### src/rtl/send_ack_arbiter.sv
// send_ack_arbiter: round-robin arbiter sharing one 4-phase send/ack channel.
// Optional ack timeout with abort flag: define SEND_ACK_ARB_TIMEOUT_EN.
module send_ack_arbiter #(
    parameter int N_REQ     = 4,
    parameter int DATA_W    = 8,
    parameter int TO_CYCLES = 255,
    localparam int IW = (N_REQ > 1) ? $clog2(N_REQ) : 1
) (
    input  logic                    clk,
    input  logic                    rst,
    input  logic [N_REQ-1:0]        req,
    input  logic [N_REQ*DATA_W-1:0] req_data,
    output logic [N_REQ-1:0]        done,
    output logic [IW-1:0]           grant_id,
    output logic                    busy,
    output logic                    send,
    output logic [DATA_W-1:0]       data_out,
    input  logic                    ack
`ifdef SEND_ACK_ARB_TIMEOUT_EN
    ,
    output logic                    timeout_err
`endif
);

    typedef enum logic [1:0] {
        IDLE,
        SEND,
        RELEASE,
        DONE
    } state_t;

    state_t            state;
    logic [IW-1:0]     ptr;
    logic              ack_m;
    logic              ack_s;
    logic              found;
    logic [IW-1:0]     pick;
    logic [IW-1:0]     idx;
    logic [DATA_W-1:0] words [N_REQ];

    if (N_REQ < 2 || N_REQ > 8 || TO_CYCLES < 1 || TO_CYCLES > 65535)
    begin : g_cfg_out_of_range
    end

    for (genvar i = 0; i < N_REQ; i++) begin : g_words
        assign words[i] = req_data[i*DATA_W +: DATA_W];
    end

    // First set request at or after ptr, wrapping.
    always_comb begin
        found = 1'b0;
        pick  = ptr;
        idx   = ptr;
        for (int k = 0; k < N_REQ; k++) begin
            idx = IW'((int'(ptr) + k) % N_REQ);
            if (!found && req[idx]) begin
                found = 1'b1;
                pick  = idx;
            end
        end
    end

`ifdef SEND_ACK_ARB_TIMEOUT_EN
    logic [15:0] cnt;
    logic        abort;
`endif

    always_ff @(posedge clk) begin
        if (!rst) begin
            ack_m    <= 1'b0;
            ack_s    <= 1'b0;
            state    <= IDLE;
            ptr      <= '0;
            grant_id <= '0;
            data_out <= '0;
            busy     <= 1'b0;
            send     <= 1'b0;
            done     <= '0;
`ifdef SEND_ACK_ARB_TIMEOUT_EN
            cnt         <= '0;
            abort       <= 1'b0;
            timeout_err <= 1'b0;
`endif
        end else begin
            ack_m <= ack;
            ack_s <= ack_m;
            done  <= '0;
            unique case (state)
                IDLE: begin
                    if (found && !ack_s) begin
                        grant_id <= pick;
                        data_out <= words[pick];
                        busy     <= 1'b1;
                        send     <= 1'b1;
                        state    <= SEND;
`ifdef SEND_ACK_ARB_TIMEOUT_EN
                        cnt      <= '0;
                        abort    <= 1'b0;
`endif
                    end
                end
                SEND: begin
                    if (ack_s) begin
                        send  <= 1'b0;
                        state <= RELEASE;
                    end
`ifdef SEND_ACK_ARB_TIMEOUT_EN
                    else if (cnt == 16'(TO_CYCLES - 1)) begin
                        send  <= 1'b0;
                        abort <= 1'b1;
                        state <= RELEASE;
                    end else begin
                        cnt <= cnt + 16'd1;
                    end
`endif
                end
                RELEASE: begin
                    if (!ack_s) begin
                        done  <= N_REQ'(1) << grant_id;
                        state <= DONE;
`ifdef SEND_ACK_ARB_TIMEOUT_EN
                        timeout_err <= abort;
`endif
                    end
                end
                DONE: begin
                    busy  <= 1'b0;
                    state <= IDLE;
                    if (grant_id == IW'(N_REQ - 1))
                        ptr <= '0;
                    else
                        ptr <= grant_id + IW'(1);
`ifdef SEND_ACK_ARB_TIMEOUT_EN
                    timeout_err <= 1'b0;
`endif
                end
                default: state <= IDLE;
            endcase
        end
    end

endmodule

### config.mk
export PLATFORM = ihp-sg13g2
export DESIGN_NAME = send_ack_arbiter
export DESIGN_NICKNAME = d
export VERILOG_FILES = /design/src/rtl/send_ack_arbiter.sv
export SDC_FILE = /design/constraint.sdc
export NUM_CORES = 1
export LEC_CHECK = 0
export BUFFER_PORTS_ARGS = -buffer_cell sg13g2_buf_4
export CAP_MARGIN = 30
export CELL_PAD_IN_SITES_DETAIL_PLACEMENT = 0
export CELL_PAD_IN_SITES_GLOBAL_PLACEMENT = 1
export CORE_ASPECT_RATIO = 1.5
export CORE_MARGIN = 22
export CORE_UTILIZATION = 36
export CTS_BUF_LIST = sg13g2_buf_8
export CTS_CLUSTER_SIZE = 7
export DETAILED_ROUTE_END_ITERATION = 10
export PLACE_DENSITY = 0.87
export SYNTH_ARGS = -nofsm -noshare
export SYNTH_HDL_FRONTEND = slang
export SYNTH_SLANG_ARGS = --single-unit
### constraint.sdc
create_clock -name clk -period 1.2 [get_ports clk]
set_clock_uncertainty 0.1 [all_clocks]
set_input_delay 0.12 -clock clk [delete_from_list [all_inputs] [get_ports clk]]
set_output_delay 0.12 -clock clk [all_outputs]
set_load 0.02 [all_outputs]
==> results.json, run 1 <==
{
  "status": "finished with violations",
  "violations": "negative setup slack",
  "end_kind": "flip-flop",
  "core-area_mm2": 0.00705,
  "metal3_length_mm": 2.28,
  "yosysTopAreaCell": "dfrbpq_1",
  "setup_viol": 2,
  "fin_setup_tns_ps": -3.33,
  "detail_route.iter0.violations": 100,
  "drv_slew": 0,
  "cts_max_path_buffers": 2,
  "p_per_area_mw_per_mm2": 482,
  "grt_pass1_wl_mm": 9.20,
  "peakVddDrop_mv": 5.30,
  "period_share": 1.00,
  "arrival_ps": 1130,
  "clk_latency_ps": 140,
  "holdPathEnd": "ack_m",
  "synth_seq_area_share": 0.416,
  "cts_num_sinks": 22,
  "min_path_type": "input port to flip-flop",
  "fmax_mhz": 832,
  "yosysUniqueCellTypes": 30,
  "post-dp-hpwl_mm": 5.27,
  "leakagePower_uw": 0.221,
  "grt_max_degree": 9,
  "maxCapViolations": 0,
  "hold_buffers": 0,
  "num_rows": 27,
  "yosysWarnings": 1,
  "cts-root-buf": "buf_8",
  "r2r_slack_ps": -3,
  "final_common_cell": "buf_4",
  "switchingPower_uw": 338,
  "drc": 0,
  "worstPathRequired_ps": 1120,
  "netlist.area_leader.share": 0.416,
  "wl_mm": 6.22,
  "drv_fanout": 0,
  "muxShareOfSynthArea": 0,
  "n_tap_cell": 0,
  "p_comb_frac": 0.162,
  "wl_metal2_mm": 3.87,
  "hold_path_startpoint": "ack",
  "worst_pin_slew_ps": 228,
  "syn_to_final_growth_pct": 49.3,
  "swShare": 0.181,
  "n_fill_cell": 430,
  "hold_violations": 0,
  "rsz0062_at_grt": "yes",
  "vias": 1443,
  "antennaDiodeCount": 0,
  "grt_pass1_vias": 1450,
  "synth_simple_gate_area_frac": 0.299,
  "multi_input_area_mm2": 0.00127,
  "synth-seq-cells": 22,
  "grt_usage": 0.0515,
  "critPathKind": "flip-flop to flip-flop",
  "antenna_left": 0,
  "die_y_um": 148,
  "cts_made_buffers": 5,
  "clkPwrFrac": 0.266,
  "htreeDepth": 2,
  "setup_ws_ps": -2.61,
  "portBuffers": 54,
  "relSlewSlack": 0.909,
  "layout_common_cells": "58 x buf_4, 22 x tiehi, 22 x buf_1",
  "wl_per_cell_um": 22.4,
  "syn_inst": 170,
  "dp_slack_ps": -131,
  "fin_crit_ps": 1200,
  "start_util": 0.367,
  "drive_gt1_frac": 0.307,
  "place.gp.congestion": 0.517,
  "synth_ff_type": "dfrbpq_1",
  "ff2ff_path_depth": 6,
  "p_int_uw": 1530,
  "synth_xor_area_frac": 0.00561,
  "seqCellArea_mm2": 0.00108,
  "holdPathStages": 2,
  "die-area_mm2": 0.0167,
  "timing.rr.end": "data_out[4]",
  "synth_compound_area_frac": 0.178,
  "dr_wl_metal4_um": 64,
  "r2r_start": "ptr[0]",
  "cp-start-kind": "flip-flop",
  "ios": 55,
  "netlist_area_mm2": 0.00259,
  "die_w_um": 113,
  "grt-ovfl-total": 0,
  "synthTopCellsByArea": "dfrbpq_1 42%, a21oi_1 6.3%, nand3_1 6.3%, o21ai_1 6.0%, a221oi_1 5.0%",
  "clkSlewWorstSetupHoldPaths_ps": 30,
  "nets": 316,
  "total_power_uw": 1860,
  "avgViaCountPerCell": 5.21,
  "cts_tree": "built",
  "antenna_found_initial": 0,
  "crit_fanout": 8,
  "synth_comb_area_leader": "simple AND/OR/NAND/NOR gates",
  "syn_area_per_cell_um2": 15.2,
  "p_seq_frac": 0.571,
  "first_pass_iters": 4
}
cell families after synthesis:
| kind of cell | count (synthesis) |
|---|---|
| compound gates | 45 |
| xor+xnor | 1 |
| buf+inv | 25 |
| flops | 22 |
| other cells | 1 |
| simple gates | 76 |
how the worst max path moves through the flow:
stage	from	end	slack [ps]
after global routing	ptr[1]	data_out[2]	-100
after floorplan	state[0]	data_out[0]	70
after CTS	ptr[1]	data_out[6]	4
after detailed placement	ptr[0]	data_out[6]	-130
final	ptr[0]	data_out[4]	-3
after global placement	ptr[1]	data_out[2]	-70
cell usage after synthesis (all sizes together) (2+ instances only):
master  number
a21oi       18
a221oi       9
and2         3
and3        10
buf         11
dfrbpq      22
inv         14
nand2        9
nand2b       5
nand3       18
nand3b      10
nor2         8
nor2b        2
nor3         3
o21ai       17
or2          2
or3          2
registers in the layout (all words and copies together), names as in the netlist:
register,flops
send,1
done,4
data_out,8
state,2
ptr,2
busy,1
grant_id,2
ack_s,1
ack_m,1
metal layers:
layer | global-route usage | part of all wire | vias up
Metal5 | 0 | 0 | -
Metal4 | 0 | 0.010 | 0
Metal2 | 0.149 | 0.62 | 605
Metal3 | 0.0668 | 0.37 | 17
Metal1 | - | - | 821
power by group through the flow:
stage               clock network, µW  registers [µW]  logic, µW
floorplan                           0            1090        121
global placement                    0            1070        297
detailed placement                  0            1070        298
CTS                               506            1070        301
global route                      527            1070        328
finish                            497            1070        302
through the flow:
step | instances | area, µm² | hold slack [ps] | util
6_report | 277 | 3870 | 37.3 | 0.548
4_1_cts | 275 | 3840 | 34.0 | 0.544
3_5_place_dp | 266 | 3680 | 157 | 0.522
3_3_place_gp | 266 | 3680 | 153 | 0.522
5_1_grt | 277 | 3870 | 32.1 | 0.548
2_1_floorplan | 191 | 2740 | 111 | -
critical path, cell delays in order, from the launching register on:
cell and delay (ps):
dfrbpq_2 190, nand2b_2 100, and4_2 240, buf_1 100, o21ai_1 70, a221oi_1 170
nand3b_1 110
final cells by class:
type	instances	share of cell area
Sequential cell	22	0.280
Clock buffer	5	0.0305
Inverter	14	0.0202
Tie cell	22	0.0413
Clock inverter	2	0.00282
Timing Repair Buffer	90	0.298
Multi-Input combinational cell	122	0.328
repair_timing:
item	in CTS	in global routing
pin swaps	4	13
setup endpoints to repair	8	8
setup buffers	2	2
resized for setup	4	3
(Power assumes the default switching activity.)
==> inputs of run 2 (changes only) <==
--- a/config.mk
+++ b/config.mk
@@ -19,3 +19,4 @@
 export SYNTH_ARGS = -nofsm -noshare
 export SYNTH_HDL_FRONTEND = slang
 export SYNTH_SLANG_ARGS = --single-unit
+export TNS_END_PERCENT = 50
==> run 2 against run 1 <==
  * The run still ends with negative setup slack unresolved
  * Worst hold slack about the same
  * Global-route usage unchanged
  * Flip-flop and latch count unchanged
  * Sequential power about the same
  * Power about the same
  * Sequential share of layout area unchanged
  * Wire length down 0.24%
  * Combinational power about the same
  * Register-to-register slack about the same
  * Non-clock buffer count unchanged
  * Worst setup slack worse by 3.6 ps
  * Clock-buffer cell count unchanged
==> results.json, run 2 (synthesis results as in run 1) <==
{
  "status": "finished with violations",
  "violations": "negative setup slack",
  "wl_mm": 6.20,
  "cts_tree": "built",
  "grt_pass1_wl_mm": 9.20,
  "cts-root-buf": "buf_8",
  "setup_viol": 2,
  "post-dp-hpwl_mm": 5.27,
  "peakVddDrop_mv": 5.31,
  "portBuffers": 54,
  "use_metal3": 0.0668,
  "num_rows": 27,
  "ios": 55,
  "final_common_cell": "buf_4",
  "arrival_ps": 1130,
  "first_pass_iters": 4,
  "critPathKind": "flip-flop to flip-flop",
  "hold_buffers": 0,
  "hold_path_startpoint": "ack",
  "place_inst": 266,
  "die-area_mm2": 0.0167,
  "r2r_slack_ps": -6,
  "die_y_um": 148,
  "fin_util": 0.548,
  "min_path_type": "input port to flip-flop",
  "n_fill_cell": 430,
  "grt-busiest-layer": "Metal2",
  "wl_metal2_mm": 3.84,
  "fin_crit_ps": 1210,
  "worstPathRequired_ps": 1120,
  "metal3_length_mm": 2.28,
  "antenna_left": 0,
  "drv_fanout": 0,
  "setup_ws_ps": -6.21,
  "fmax_mhz": 829,
  "avgViaCountPerCell": 5.24,
  "rsz0062_at_grt": "yes",
  "hold_violations": 0,
  "clkSlewWorstSetupHoldPaths_ps": 30,
  "nets": 316,
  "cts_num_sinks": 22,
  "antenna_found_initial": 0,
  "antennaDiodeCount": 0,
  "p_per_area_mw_per_mm2": 482,
  "largest_reg_flops": 8,
  "metal2_usage": 0.149,
  "place_area_mm2": 0.00368,
  "layout_common_cells": "58 x buf_4, 22 x tiehi, 22 x buf_1",
  "top_register": "data_out",
  "fin_area_mm2": 0.00387,
  "grt-ovfl-total": 0,
  "clk_latency_ps": 140,
  "dp_slack_ps": -131,
  "place.gp.congestion": 0.517,
  "leakagePower_uw": 0.221,
  "cts_made_buffers": 5,
  "cts_max_path_buffers": 2,
  "r2r_start": "ptr[0]",
  "core-area_mm2": 0.00705,
  "relSlewSlack": 0.907,
  "cp-start-kind": "flip-flop",
  "worst_pin_slew_ps": 233,
  "vias": 1451,
  "fin_hold_ws_ps": 37.3,
  "reg_top3": "data_out: 8 flops, done: 4 flops",
  "dr_wl_metal4_um": 81,
  "end_kind": "flip-flop",
  "gr-usage-metal4": 0,
  "grt_usage": 0.0515,
  "detail_route.iter0.violations": 108,
  "grt_pass1_vias": 1450,
  "drive_gt1_frac": 0.307,
  "drv_slew": 0,
  "finalNonFillerCells": 277,
  "htreeDepth": 2,
  "grt_max_degree": 9,
  "worstSetupStartpoint": "ptr[0]",
  "die_w_um": 113,
  "syn_to_final_growth_pct": 49.3,
  "maxCapViolations": 0,
  "period_share": 1.01,
  "crit_fanout": 8,
  "drc": 0,
  "start_util": 0.367,
  "wl_per_cell_um": 22.4,
  "n_tap_cell": 0
}
run 2: cell counts in the layout (fill, tap and decap cells not counted):
Identical to the previous run, type by type.
run 2: area by class of cell:
cell class	instances	area, µm²	area share
Sequential cell	22	1080	0.280
Clock inverter	2	10.9	0.00282
Clock buffer	5	118	0.0305
Inverter	14	78.0	0.0202
Tie cell	22	160	0.0413
Multi-Input combinational cell	122	1270	0.328
Timing Repair Buffer	90	1150	0.298
run 2: per-stage QoR:
step,total power (µW),TNS [ps]
after CTS,1870,0
after global placement,1370,-493
after global routing,1920,-435
after floorplan,1210,0
after detailed placement,1370,-977
final,1860,-9.66
run 2: critical path: stages, from the launching register on:
cell and delay [ps]:
dfrbpq_2 190, nand2b_2 100, and4_2 240, buf_1 100, o21ai_1 70, a221oi_1 170, nand3b_1 110
run 2: what timing repair did:
action | 4_1_cts | 5_1_grt
pin swaps | 4 | 11
resized for setup | 4 | 3
setup buffers | 2 | 2
endpoints found under the setup margin | 8 | 8
run 2: worst paths after layout:
kind | endpoint | depth (start not counted)
worst max-delay path | data_out[4] | 6
worst min-delay path | ack_m | 2
worst max register to register | data_out[4] | 6
worst min register to register | ack_s | 1
run 2: per-layer routing:
| metal | share of wire | vias up |
|---|---|---|
| Metal1 | - | 821 |
| Metal3 | 0.37 | 18 |
| Metal2 | 0.62 | 612 |
| Metal5 | 0 | - |
| Metal4 | 0.013 | 0 |
run 2: report_power, final:
group | internal, µW | switching, µW | total [µW]
logic | 167 | 136 | 303
clock network | 312 | 184 | 496
registers | 1050 | 17.9 | 1070
